==> src/rtl/ctrl_pkg.sv <==
// Shared control definitions: state encoding, opcodes, mux selects, control word.
package ctrl_pkg;

    localparam int unsigned STATE_W = 4;
    localparam int unsigned OP_W    = 7;
    localparam int unsigned SEL_W   = 2;

    typedef enum logic [STATE_W-1:0] {
        S_FETCH    = 4'd0,
        S_DECODE   = 4'd1,
        S_MEMADR   = 4'd2,
        S_MEMREAD  = 4'd3,
        S_MEMWB    = 4'd4,
        S_MEMWRITE = 4'd5,
        S_EXECUTER = 4'd6,
        S_EXECUTEI = 4'd7,
        S_ALUWB    = 4'd8,
        S_BEQ      = 4'd9,
        S_JAL      = 4'd10,
        S_HALT     = 4'd11
    } state_t;

    localparam logic [OP_W-1:0] OP_LW  = 7'b0000011;
    localparam logic [OP_W-1:0] OP_SW  = 7'b0100011;
    localparam logic [OP_W-1:0] OP_R   = 7'b0110011;
    localparam logic [OP_W-1:0] OP_I   = 7'b0010011;
    localparam logic [OP_W-1:0] OP_BEQ = 7'b1100011;
    localparam logic [OP_W-1:0] OP_JAL = 7'b1101111;

    localparam logic [SEL_W-1:0] RES_ALUOUT    = 2'b00;
    localparam logic [SEL_W-1:0] RES_DATA      = 2'b01;
    localparam logic [SEL_W-1:0] RES_ALURESULT = 2'b10;

    localparam logic [SEL_W-1:0] SRCA_PC    = 2'b00;
    localparam logic [SEL_W-1:0] SRCA_OLDPC = 2'b01;
    localparam logic [SEL_W-1:0] SRCA_RS1   = 2'b10;

    localparam logic [SEL_W-1:0] SRCB_RS2  = 2'b00;
    localparam logic [SEL_W-1:0] SRCB_IMM  = 2'b01;
    localparam logic [SEL_W-1:0] SRCB_FOUR = 2'b10;

    localparam logic [SEL_W-1:0] ALUOP_ADD   = 2'b00;
    localparam logic [SEL_W-1:0] ALUOP_SUB   = 2'b01;
    localparam logic [SEL_W-1:0] ALUOP_FUNCT = 2'b10;

    localparam logic [SEL_W-1:0] IMM_I = 2'b00;
    localparam logic [SEL_W-1:0] IMM_S = 2'b01;
    localparam logic [SEL_W-1:0] IMM_B = 2'b10;
    localparam logic [SEL_W-1:0] IMM_J = 2'b11;

    // Per-state control word; pc_update and branch never leave the control unit.
    typedef struct packed {
        logic             adr_src;
        logic             mem_write;
        logic             ir_write;
        logic             reg_write;
        logic             pc_update;
        logic             branch;
        logic             halted;
        logic [SEL_W-1:0] result_src;
        logic [SEL_W-1:0] alu_src_a;
        logic [SEL_W-1:0] alu_src_b;
        logic [SEL_W-1:0] alu_op;
    } ctrl_word_t;

endpackage

==> src/rtl/main_fsm_outdec.sv <==
// Moore output decode: state to datapath control word.
module main_fsm_outdec
    import ctrl_pkg::*;
(
    input  state_t     state,
    output ctrl_word_t ctrl
);

    // Control word per state; anything not set stays inactive.
    always_comb begin
        ctrl = '0;
        case (state)
            S_FETCH: begin
                ctrl.ir_write   = 1'b1;
                ctrl.pc_update  = 1'b1;
                ctrl.alu_src_b  = SRCB_FOUR;
                ctrl.result_src = RES_ALURESULT;
            end
            S_DECODE: begin
                ctrl.alu_src_a = SRCA_OLDPC;
                ctrl.alu_src_b = SRCB_IMM;
            end
            S_MEMADR: begin
                ctrl.alu_src_a = SRCA_RS1;
                ctrl.alu_src_b = SRCB_IMM;
            end
            S_MEMREAD: begin
                ctrl.adr_src = 1'b1;
            end
            S_MEMWB: begin
                ctrl.result_src = RES_DATA;
                ctrl.reg_write  = 1'b1;
            end
            S_MEMWRITE: begin
                ctrl.adr_src   = 1'b1;
                ctrl.mem_write = 1'b1;
            end
            S_EXECUTER: begin
                ctrl.alu_src_a = SRCA_RS1;
                ctrl.alu_op    = ALUOP_FUNCT;
            end
            S_EXECUTEI: begin
                ctrl.alu_src_a = SRCA_RS1;
                ctrl.alu_src_b = SRCB_IMM;
                ctrl.alu_op    = ALUOP_FUNCT;
            end
            S_ALUWB: begin
                ctrl.reg_write = 1'b1;
            end
            S_BEQ: begin
                ctrl.alu_src_a = SRCA_RS1;
                ctrl.alu_op    = ALUOP_SUB;
                ctrl.branch    = 1'b1;
            end
            S_JAL: begin
                ctrl.alu_src_a = SRCA_OLDPC;
                ctrl.alu_src_b = SRCB_FOUR;
                ctrl.pc_update = 1'b1;
            end
            S_HALT: begin
                ctrl.halted = 1'b1;
            end
            default: ctrl = '0;
        endcase
    end

endmodule

==> src/rtl/main_fsm.sv <==
// Multicycle main control FSM. Optional illegal-opcode trap: MAIN_FSM_ILLEGAL_TRAP_EN.
module main_fsm
    import ctrl_pkg::*;
(
    input  logic             clk,
    input  logic             reset,
    input  logic [OP_W-1:0]  op,
    input  logic             zero,
    output logic             pcWrite,
    output logic             adrSrc,
    output logic             memWrite,
    output logic             irWrite,
    output logic             regWrite,
    output logic [SEL_W-1:0] resultSrc,
    output logic [SEL_W-1:0] aluSrcA,
    output logic [SEL_W-1:0] aluSrcB,
    output logic [SEL_W-1:0] aluOp,
    output logic [SEL_W-1:0] immSrc,
    output logic [STATE_W-1:0] state
`ifdef MAIN_FSM_ILLEGAL_TRAP_EN
    ,output logic            illegal
`endif
);

    state_t     state_q;
    state_t     state_d;
    state_t     dec_state;
    ctrl_word_t ctrl;

    // State register.
    always_ff @(posedge clk) begin
        if (reset) state_q <= S_FETCH;
        else       state_q <= state_d;
    end

    // Next-state logic; op is only looked at in DECODE and MEMADR.
    always_comb begin
        state_d = S_FETCH;
        case (state_q)
            S_FETCH:    state_d = S_DECODE;
            S_DECODE: begin
                case (op)
                    OP_LW, OP_SW: state_d = S_MEMADR;
                    OP_R:         state_d = S_EXECUTER;
                    OP_I:         state_d = S_EXECUTEI;
                    OP_BEQ:       state_d = S_BEQ;
                    OP_JAL:       state_d = S_JAL;
`ifdef MAIN_FSM_ILLEGAL_TRAP_EN
                    default:      state_d = S_HALT;
`else
                    default:      state_d = S_FETCH;
`endif
                endcase
            end
            S_MEMADR: begin
                if (op == OP_LW)      state_d = S_MEMREAD;
                else if (op == OP_SW) state_d = S_MEMWRITE;
                else                  state_d = S_FETCH;
            end
            S_MEMREAD:  state_d = S_MEMWB;
            S_EXECUTER: state_d = S_ALUWB;
            S_EXECUTEI: state_d = S_ALUWB;
            S_JAL:      state_d = S_ALUWB;
`ifdef MAIN_FSM_ILLEGAL_TRAP_EN
            S_HALT:     state_d = S_HALT;
`endif
            default:    state_d = S_FETCH;
        endcase
    end

    // While reset is held the outputs look like FETCH with writes suppressed.
    assign dec_state = reset ? S_FETCH : state_q;

    main_fsm_outdec u_outdec (
        .state (dec_state),
        .ctrl  (ctrl)
    );

    // Output drive: write enables gated by reset, pcWrite is the Mealy branch term.
    always_comb begin
        pcWrite   = ~reset & (ctrl.pc_update | (ctrl.branch & zero));
        irWrite   = ~reset & ctrl.ir_write;
        regWrite  = ~reset & ctrl.reg_write;
        memWrite  = ~reset & ctrl.mem_write;
        adrSrc    = ctrl.adr_src;
        resultSrc = ctrl.result_src;
        aluSrcA   = ctrl.alu_src_a;
        aluSrcB   = ctrl.alu_src_b;
        aluOp     = ctrl.alu_op;
        state     = STATE_W'(state_q);
    end

`ifdef MAIN_FSM_ILLEGAL_TRAP_EN
    // Trap indicator, only meaningful once out of reset.
    assign illegal = ~reset & ctrl.halted;
`else
    logic unused_halted;
    assign unused_halted = ctrl.halted;
`endif

    // Immediate format select, decoded straight from the opcode.
    always_comb begin
        immSrc = IMM_I;
        case (op)
            OP_LW, OP_I: immSrc = IMM_I;
            OP_SW:       immSrc = IMM_S;
            OP_BEQ:      immSrc = IMM_B;
            OP_JAL:      immSrc = IMM_J;
            default:     immSrc = IMM_I;
        endcase
    end

endmodule

==> config.mk <==
export PLATFORM = ihp-sg13g2
export DESIGN_NAME = main_fsm
export DESIGN_NICKNAME = d
export VERILOG_FILES = /design/src/rtl/ctrl_pkg.sv /design/src/rtl/main_fsm_outdec.sv /design/src/rtl/main_fsm.sv
export SDC_FILE = /design/constraint.sdc
export NUM_CORES = 1
export LEC_CHECK = 0
export BUFFER_PORTS_ARGS = -buffer_cell sg13g2_buf_2
export CAP_MARGIN = 15
export CORE_AREA = 35 35 98 101
export CTS_CLUSTER_DIAMETER = 200
export CTS_CLUSTER_SIZE = 7
export DETAILED_ROUTE_END_ITERATION = 8
export DIE_AREA = 0 0 133 136
export GPL_ROUTABILITY_DRIVEN = 0
export GPL_TIMING_DRIVEN = 0
export PLACE_DENSITY = 0.5
export SYNTH_ARGS = -nofsm -noshare
export SYNTH_HDL_FRONTEND = slang
export SYNTH_SLANG_ARGS = --single-unit
==> constraint.sdc <==
create_clock -name clk -period 0.9 [get_ports clk]
set_clock_uncertainty 0.05 [all_clocks]
set_input_delay 0.135 -clock clk [delete_from_list [all_inputs] [get_ports clk]]
set_output_delay 0.135 -clock clk [all_outputs]
set_load 0.01 [all_outputs]
# == Word-level counts from Yosys, hierarchy flattened ==
# Cells that the tools add are included.
# op_classes
n_mux,16
n_eq_ne,22
mul,0
div,0
reduce_logical,11
add_sub_neg,0
shifts,0
bitwise,7
n_lt_le_gt_ge,0
# ops
operator,count
$pmux 4 s5,2
$eq 4x3->1 const B,6
$eq 4x2->1 const B,4
$eq 4x4->1 const B,4
$pmux 2 s2,4
$eq 7x6->1 const B,2
$eq 7x7->1 const B,2
$reduce_or 2->1,6
$eq 4x1->1 const B,2
$logic_not 4->1,2
$eq 7x2->1 const B,1
$eq 7x5->1 const B,1
$mux 1,6
$mux 3,2
$pmux 2 s3,1
$reduce_or 3->1,2
$and 1x1->1,5
$mux 4,1
$reduce_or 4->1,1
$not 1->1,1
$or 1x1->1,1
# word_totals
memories,0
elab_cells,57
ram_bits,0
latch_bits,0
ff_bits,4
romBits,0

# == Logic depth before layout (Yosys ltp) ==
# Gate-level depths: netlist of the first run.
# logic_depth
ltp_word,6
ltp_mapped,5
mapped_depth_nobuf,4

# == By module ==
# Synthesis of the first run repeated with hierarchy kept, for this count alone.
# hier_totals
cells_unflattened,82
area_unflattened_um2,1025.1
# by_module_without_submodules
module,seq_area_each_um2,n_inst,cells_each,area_each_um2
main_fsm,196.0,1,51,635.0
main_fsm_outdec,0.0,1,31,390.1

# == Worst setup path before layout of the first run ==
# No wires, ideal clock.
# synth_timing
path_kind,reg-to-output
from,"reg state_q[0], in the netlist state[0]"
to,out aluSrcA[0]
stages_incl_launch_ff,6
slack_ps,32
arrival_ps,683
required_time_ps,715
path_cell_list,dfrbpq_1 buf_8 nand2b_1 nor2_1 a21oi_1 nor3_1
# synth_between
elab_chain_len,4
elab_cells_between_ends,10
classes_between,eq/ne: 6; mux: 2; reduce/logical: 2
# synth_rtl
element,line_no,text
from (decl),main_fsm.sv:25,state_t state_q;
from (signal assigned),main_fsm.sv:33,else state_q <= state_d;
$mux 4 *,main_fsm.sv:72,assign dec_state = reset ? S_FETCH : state_q;
$eq 4x2->1 (tied with other cells),main_fsm_outdec.sv:12,case (state)
$reduce_or 4->1 (no line) or $reduce_or 2->1 (tied branches),-,
$pmux 2 s2 *,main_fsm_outdec.sv:12,
to (decl),main_fsm.sv:15,"output logic [SEL_W-1:0] aluSrcA,"
# Mark *: on every way between the ends. The rest lies on a longest branch, timed or not.

# == Worst setup path after layout of the first run ==
# layout_timing
from,"reg state_q[3], in the netlist state[3]"
to,out pcWrite
# layout_between
elab_chain_len,6
elab_cells_between_ends,10
classes_between,eq/ne: 2; mux: 3; bitwise: 3; reduce/logical: 2
# layout_rtl
element,line_no,text
$mux 4 *,main_fsm.sv:72,
$eq 4x4->1 or $logic_not 4->1 (tied branches),main_fsm_outdec.sv:12,
$reduce_or 2->1 (no line) or $mux 1 (tied branches),-,
$mux 1 or $and 1x1->1 (tied branches),"main_fsm_outdec.sv:12, main_fsm.sv:81",
$or 1x1->1 *,main_fsm.sv:81,pcWrite = ~reset & (ctrl.pc_update | (ctrl.branch & zero));
$and 1x1->1 *,main_fsm.sv:81,
to (decl),main_fsm.sv:9,"output logic pcWrite,"
# Marks and branches as above.

==> flow_metrics.tcl, run 1 <==
set metrics [dict create \
    coreArea_sq_mm 0.00380 \
    end_kind "output pin" \
    synth_warnings 1 \
    synth.yosys.seq_area_share 0.208 \
    ctsHoldBuffers 0 \
    final_util 0.504 \
    post-synth-top-area-cell "dfrbpq_1" \
    nets 161 \
    cts_tree "done" \
    dieArea_sq_mm 0.0181 \
    rsz0062_at_grt "true" \
    finalWirelength_microns 3770 \
    min_period_over_period 1.21 \
    drv_fanout 0 \
    wl_per_cell_microns 25.3 \
    required_ns 0.71 \
    vias_per_cell 5.09 \
    first_pass_iters 4 \
    nFillCells 237 \
    antenna_left 0 \
    p_leak_nw 135 \
    finalHoldViolCount 0 \
    drtIter0Drc 71 \
    drv_cap 0 \
    ys_ff_latch 4 \
    irDropWorstVdd_v 0.00496 \
    startpoint_type "register" \
    syn2layout_area_growth_pct 103 \
    tightest_slew_ns 0.205 \
    synth_top_area_share 0.208 \
    overflow 0 \
    clk-insertion-delay-late_ns 0.13 \
    die_x_microns 133 \
    synth-main-ff-cell "dfrbpq_1" \
    ys_types 30 \
    die_h_microns 136 \
    antenna_cells 0 \
    relSlewSlack 0.918 \
    hp-class "in -> reg" \
    post-place-cells 113 \
    ys_top_cells_by_area "dfrbpq_1 21%, nor2_1 10%, nand2b_1 6.7%" \
    drive_above_1_share 0.517 \
    fin_area_sq_mm 0.00192 \
    numPortBuffers 27 \
    num_vias 759 \
    setup_violations 15 \
    grt_usage 0.0251 \
    violations "negative setup slack" \
    well_tap_count 0 \
    status "finished with violations" \
    largest_register_ffs 4 \
    drc 0 \
    postPlaceCellArea_sq_mm 0.00125 \
    cts_root_buf "buf_2" \
    ios 29 \
    grt_max_degree 9 \
    syn_area_sq_um 943 \
    htree_levels 1 \
    synth_most_common_cell "nor2_1" \
    fin_crit_ns 1.09 \
    start_util 0.248 \
    antenna_found_initial 0 \
    numCtsBuffers 3 \
    worst_slack_ns -0.188 \
    arrival_ns 0.90 \
    crit_fanout 8 \
    cts_sinks 4 \
    drv_slew 0 \
    syn_inst 78 \
    avgSynthCellArea_sq_um 12.1 \
    tns_ns -1.59 \
    power_density_mw_per_mm2 319 \
    holdWs_ns 0.0971 \
    grt_pass1_vias 733 \
    clk_path_buf_depth 2 \
    num_rows 16 \
    path_class "reg -> out" \
    clkTransAtPathRegs_ns 0.03 \
    r2r_slack_ns -0.06 \
    finalNonFillerCells 149 \
    grt_pass1_wl_microns 4940 \
    timing.fmax_mhz 919 \
    hpwlAfterDp_microns 2630 \
    netlist_top_cells_count "13 x nor2_1, 7 x nand2b_1, 5 x nor3_1" \
]
## power breakdown
part | internal [mW] | total [mW] | switching (mW)
clock network | 0.0649 | 0.106 | 0.0406
registers | 0.250 | 0.253 | 0.00320
logic | 0.145 | 0.253 | 0.108
## worst max-delay path, stage by stage (launching register included)
cell      delay [ns]
dfrbpq_2        0.21
buf_8           0.09
buf_16          0.08
o21ai_1         0.11
a22oi_1         0.10
nor3_2          0.08
buf_2           0.10
## cell families (layout without fill, tap and decap cells)
family	Yosys count	count (layout)	share of synthesized area
compound gates	14	14	0.156
xor+xnor	4	4	0.0615
buf+inv	7	75	0.0808
flops	4	4	0.208
mux	1	1	0.0192
other cells	1	4	0.00769
simple gates	47	47	0.467
## layer usage
| metal | wire length, microns | track usage | vias up |
|---|---|---|---|
| Metal1 | - | - | 410 |
| Metal3 | 1780 | 0.0440 | 6 |
| Metal4 | 13 | 0 | 0 |
| Metal5 | 0 | 0 | - |
| Metal2 | 1970 | 0.0581 | 343 |
## path summary, 6_finish.rpt
path                                     startpoint                   to  cells past startpoint
worst max-delay path            state[3]$_SDFF_PP0_              pcWrite                      6
worst min-delay path                          reset  state[3]$_SDFF_PP0_                      2
worst min register to register  state[1]$_SDFF_PP0_  state[2]$_SDFF_PP0_                      4
worst max register to register  state[3]$_SDFF_PP0_  state[0]$_SDFF_PP0_                      5
## cell usage in the layout, fill, tap and decap left out, drive strengths merged
cell type	n
a22oi	4
tiehi	4
xor2	2
nor3	7
nand2	4
mux2	1
or3	1
a221oi	1
nand3	3
nor4	2
a21oi	3
or2	3
dfrbpq	4
and3	1
nor2	13
nor2b	4
inv	2
and2	1
a21o	2
xnor2	2
o21ai	4
nand2b	7
nand3b	1
buf	73
## what timing repair did
action                                  CTS  global route
setup buffers                            25            13
pin swaps                                10            14
endpoints found under the setup margin   18            19
gates resized for setup                  36            19
hold endpoints to repair                  0             0
## cell type report
class / instances / area [sq um] / share of cell area
flip-flops and latches: 4 / 203 / 0.106
repair buffers: 65 / 775 / 0.404
clock buffers: 3 / 27.2 / 0.0142
multi-input cells: 66 / 758 / 0.396
plain buffers: 5 / 109 / 0.0568
inverters: 2 / 14.5 / 0.00758
tie cells: 4 / 29.0 / 0.0152
## per-stage QoR
stage / power [mW] / setup WS, ns
after detailed placement: 0.409 / -0.292
after floorplan: 0.346 / 0.0324
after global placement: 0.405 / -0.100
after CTS: 0.590 / -0.171
after global routing: 0.643 / -0.252
final: 0.612 / -0.188
Note: power is estimated with default switching activity, not from simulation.
==> run 2, diff against run 1 <==
Settings changed: GPL_TIMING_DRIVEN 0 to 1, PLACE_DENSITY 0.5 to default, PLACE_DENSITY_LB_ADDON from default to 0.15.
==> flow_metrics.tcl, run 2 (synthesis gave the netlist of run 1 again) <==
set metrics [dict create \
    vias_per_cell 4.81 \
    status "finished with violations" \
    coreArea_sq_mm 0.00380 \
    arrival_ns 0.82 \
    grt_pass1_wl_microns 4730 \
    drtIter0Drc 31 \
    drv_cap 0 \
    wl_metal4_microns 3 \
    startpoint_type "register" \
    antenna_cells 0 \
    grt_max_degree 9 \
    antenna_found_initial 0 \
    end_kind "output pin" \
    timing.fmax_mhz 996 \
    finalWirelength_microns 3230 \
    start_util 0.248 \
    p_leak_nw 143 \
    overflow 0 \
    num_rows 16 \
    grt_pass1_vias 700 \
    final_common_cell "buf_2" \
    nFillCells 262 \
    nets 156 \
    cts_sinks 4 \
    die_x_microns 133 \
    rsz0062_at_grt "true" \
    path_class "reg -> out" \
    num_vias 693 \
    largest_register_ffs 4 \
    dieArea_sq_mm 0.0181 \
    place_ws_ns -0.00658 \
    power_density_mw_per_mm2 344 \
    relSlewSlack 0.928 \
    grt_usage 0.0239 \
    drv_fanout 0 \
    cts_root_buf "buf_2" \
    ios 29 \
    multi_input_area_sq_um 737 \
    cts_tree "done" \
    irDropWorstVdd_v 0.00225 \
    tightest_slew_ns 0.181 \
    ctsHoldBuffers 0 \
    regArea_sq_um 203 \
    first_pass_iters 3 \
    well_tap_count 0 \
    numPortBuffers 28 \
    die_h_microns 136 \
    final_cell_mix "38 x buf_2, 25 x buf_1, 7 x nor2_1" \
    setup_violations 13 \
    wl_per_cell_microns 22.4 \
    hpwlAfterDp_microns 2740 \
    crit_fanout 4 \
    clkTransAtPathRegs_ns 0.03 \
    antenna_left 0 \
    fin_area_sq_mm 0.00163 \
    drt-metal2-wl_microns 1910 \
    wl_metal3_microns 1310 \
    required_ns 0.71 \
    drc 0 \
    clk_path_buf_depth 2 \
    min_period_over_period 1.12 \
    drv_slew 0 \
    worst_slack_ns -0.104 \
    power.total_mw 0.560 \
    numCtsBuffers 3 \
    hp-class "in -> reg" \
    final_util 0.428 \
    violations "negative setup slack" \
    finalHoldViolCount 0 \
    clk-insertion-delay-late_ns 0.14 \
    drive_above_1_share 0.465 \
    htree_levels 1 \
    postPlaceCellArea_sq_mm 0.00139 \
    fin_crit_ns 1.00 \
    syn2layout_area_growth_pct 72.7 \
]
run 2: stage by stage:
step,std cells,setup TNS [ns],hold WS [ns]
6_report,144,-0.921,0.213
5_1_grt,144,-1.87,0.226
4_1_cts,140,-1.34,0.216
3_5_place_dp,133,-0.0104,0.359
3_3_place_gp,133,-0.0200,0.351
2_1_floorplan,81,0,0.223
run 2: per-layer routing:
metal	part of all wire	global-route usage	up-vias
Metal3	0.41	0.0358	2
Metal1	-	-	398
Metal2	0.59	0.0629	293
Metal5	0	0	-
Metal4	0.00093	0	0
run 2: where the power goes:
part	internal (mW)	total (mW)	switching (mW)
clock	0.0650	0.112	0.0464
sequential	0.250	0.253	0.00373
combinational	0.101	0.195	0.0941
run 2: cell type report:
cell class | instances | share of cell area
repair buffers | 65 | 0.379
tie cells | 4 | 0.0178
multi-input cells | 66 | 0.452
inverters | 2 | 0.0100
clock buffers | 3 | 0.0167
flip-flops and latches | 4 | 0.125
run 2: critical path: stages, from the launching register on:
cell      delay, ns
dfrbpq_2       0.21
buf_1          0.07
nand2b_2       0.11
nor2_2         0.05
a21oi_1        0.03
nor3_1         0.09
buf_2          0.12
run 2: worst paths after layout:
check | slack, ns | start | cells past startpoint | endpoint
max | -0.10 | state[1]$_SDFF_PP0_ | 6 | aluSrcA[0]
min | 0.21 | op[2] | 3 | state[0]$_SDFF_PP0_
max reg2reg | 0 | state[1]$_SDFF_PP0_ | 7 | state[3]$_SDFF_PP0_
min reg2reg | 0.36 | state[1]$_SDFF_PP0_ | 3 | state[2]$_SDFF_PP0_
run 2: timing repair:
| item | 4_1_cts | 5_1_grt |
|---|---|---|
| gates cloned | 0 | 0 |
| endpoints found under the setup margin | 15 | 19 |
| setup buffers | 4 | 6 |
| gates resized for setup | 12 | 20 |
| pin swaps | 2 | 14 |
==> run 3, diff against run 2 <==
Settings changed: CTS_BUF_LIST from default to sg13g2_buf_16.
==> flow_metrics.tcl, run 3 (synthesis gave the netlist of run 1 again) <==
set metrics [dict create \
    status "finished with violations" \
    violations "negative setup slack" \
    largest_register_ffs 4 \
    start_util 0.248 \
    cp_slowest_cell "dfrbpq_2" \
    fin_crit_ns 0.976 \
    worstPathCellList "buf_1, nand2b_2, nor2_2, a21oi_1, nor3_1, buf_2" \
    finalWirelength_microns 3210 \
    drt-metal2-wl_microns 1860 \
    drv_fanout 0 \
    die_h_microns 136 \
    end_kind "output pin" \
    relSlewSlack 0.924 \
    numCtsBuffers 3 \
    drv_slew 0 \
    power_density_mw_per_mm2 581 \
    timing.fmax_mhz 1020 \
    antenna_left 0 \
    wl_metal4_microns 12 \
    startpoint_type "register" \
    clk-insertion-delay-late_ns 0.11 \
    finalHoldViolCount 0 \
    irDropWorstVdd_v 0.00336 \
    min_period_over_period 1.08 \
    arrival_ns 0.79 \
    clk_path_buf_depth 2 \
    multi_input_area_sq_um 737 \
    wl_metal3_microns 1340 \
    drv_cap 0 \
    ios 29 \
    antenna_found_initial 0 \
    crit_buf_inv 2 \
    holdWs_ns 0.240 \
    drc 0 \
    die_x_microns 133 \
    clkTransAtPathRegs_ns 0.02 \
    cts_root_buf "buf_16" \
    crit_fanout 4 \
    syn2layout_area_growth_pct 85.8 \
    hpwlAfterDp_microns 2740 \
    grt_max_degree 9 \
    num_vias 705 \
    required_ns 0.71 \
    path_class "reg -> out" \
    dieArea_sq_mm 0.0181 \
    cpPeakStageDelay_ns 0.20 \
    vias_per_cell 4.83 \
    tns_ns -0.654 \
    numPortBuffers 28 \
    power.total_mw 1.02 \
    final_common_cell "buf_2" \
    final_cell_mix "34 x buf_2, 27 x buf_1, 7 x nor2_1" \
    ctsHoldBuffers 0 \
    nFillCells 249 \
    coreArea_sq_mm 0.00380 \
    drive_above_1_share 0.452 \
    grt_usage 0.0232 \
    regArea_sq_um 201 \
    wl_per_cell_microns 22.0 \
    overflow 0 \
    grt_pass1_wl_microns 4670 \
    num_rows 16 \
    p_leak_nw 139 \
    antenna_cells 0 \
    setup_violations 13 \
    place_ws_ns -0.00658 \
    worst_slack_ns -0.0757 \
    rsz0062_at_grt "true" \
    well_tap_count 0 \
    nets 158 \
    first_pass_iters 4 \
    cts_tree "done" \
    drtIter0Drc 25 \
    cts_sinks 4 \
    crit_family "simple AND/OR/NAND/NOR gates" \
    htree_levels 1 \
    hp-class "in -> reg" \
    grt_pass1_vias 693 \
    tightest_slew_ns 0.191 \
]
run 3: cell count changes in the layout (fill, tap and decap cells not counted):
| cell | previous run | this run |
|---|---|---|
| buf_2 | 38 | 34 |
| buf_16 | 0 | 3 |
| buf_1 | 25 | 27 |
| buf_4 | 0 | 1 |
| dfrbpq_1 | 0 | 1 |
| dfrbpq_2 | 4 | 3 |
| inv_2 | 0 | 1 |
| inv_4 | 1 | 0 |
run 3: what timing repair did:
| action | CTS | global route |
|---|---|---|
| setup endpoints to repair | 14 | 19 |
| pin swaps | 3 | 16 |
| gates resized for setup | 10 | 21 |
| setup buffers | 5 | 7 |
| gates cloned | 0 | 0 |
run 3: metal layers:
layer,global-route usage,vias up,share of wire
Metal1,-,403,-
Metal4,0,0,0.0037
Metal3,0.0362,4,0.42
Metal2,0.0596,298,0.58
Metal5,0,-,0
run 3: cell type report:
type	count	area share
Clock buffer	3	0.0776
Inverter	2	0.00725
Sequential cell	4	0.115
Tie cell	4	0.0166
Multi-Input combinational cell	66	0.420
Timing Repair Buffer	67	0.363
run 3: path summary, 6_finish.rpt:
| path | from | end | slack [ns] | cells past startpoint |
|---|---|---|---|---|
| worst min register to register | state[1]$_SDFF_PP0_ | state[2]$_SDFF_PP0_ | 0.36 | 3 |
| worst min-delay path | op[2] | state[0]$_SDFF_PP0_ | 0.24 | 3 |
| worst max register to register | state[1]$_SDFF_PP0_ | state[3]$_SDFF_PP0_ | -0.01 | 7 |
| worst max-delay path | state[1]$_SDFF_PP0_ | aluSrcA[0] | -0.08 | 6 |
run 3: per-stage QoR:
step / instances / area, sq um / utilization
after floorplan: 81 / 965 / -
after global routing: 146 / 1750 / 0.461
final: 146 / 1750 / 0.461
after detailed placement: 133 / 1390 / 0.365
after CTS: 141 / 1610 / 0.424
after global placement: 133 / 1390 / 0.365
run 3: report_power, final:
part | total [mW] | switching (mW) | internal [mW]
clock | 0.570 | 0.0875 | 0.483
sequential | 0.254 | 0.00360 | 0.250
combinational | 0.195 | 0.0937 | 0.101
run 3: worst register-to-register path, stage by stage (launching register included):
cell and delay [ns]:
dfrbpq_2 0.20, buf_1 0.07, nand2b_2 0.11, buf_2 0.09, buf_1 0.07, nor3_2 0.07, a22oi_1 0.07, nor2_1 0.05
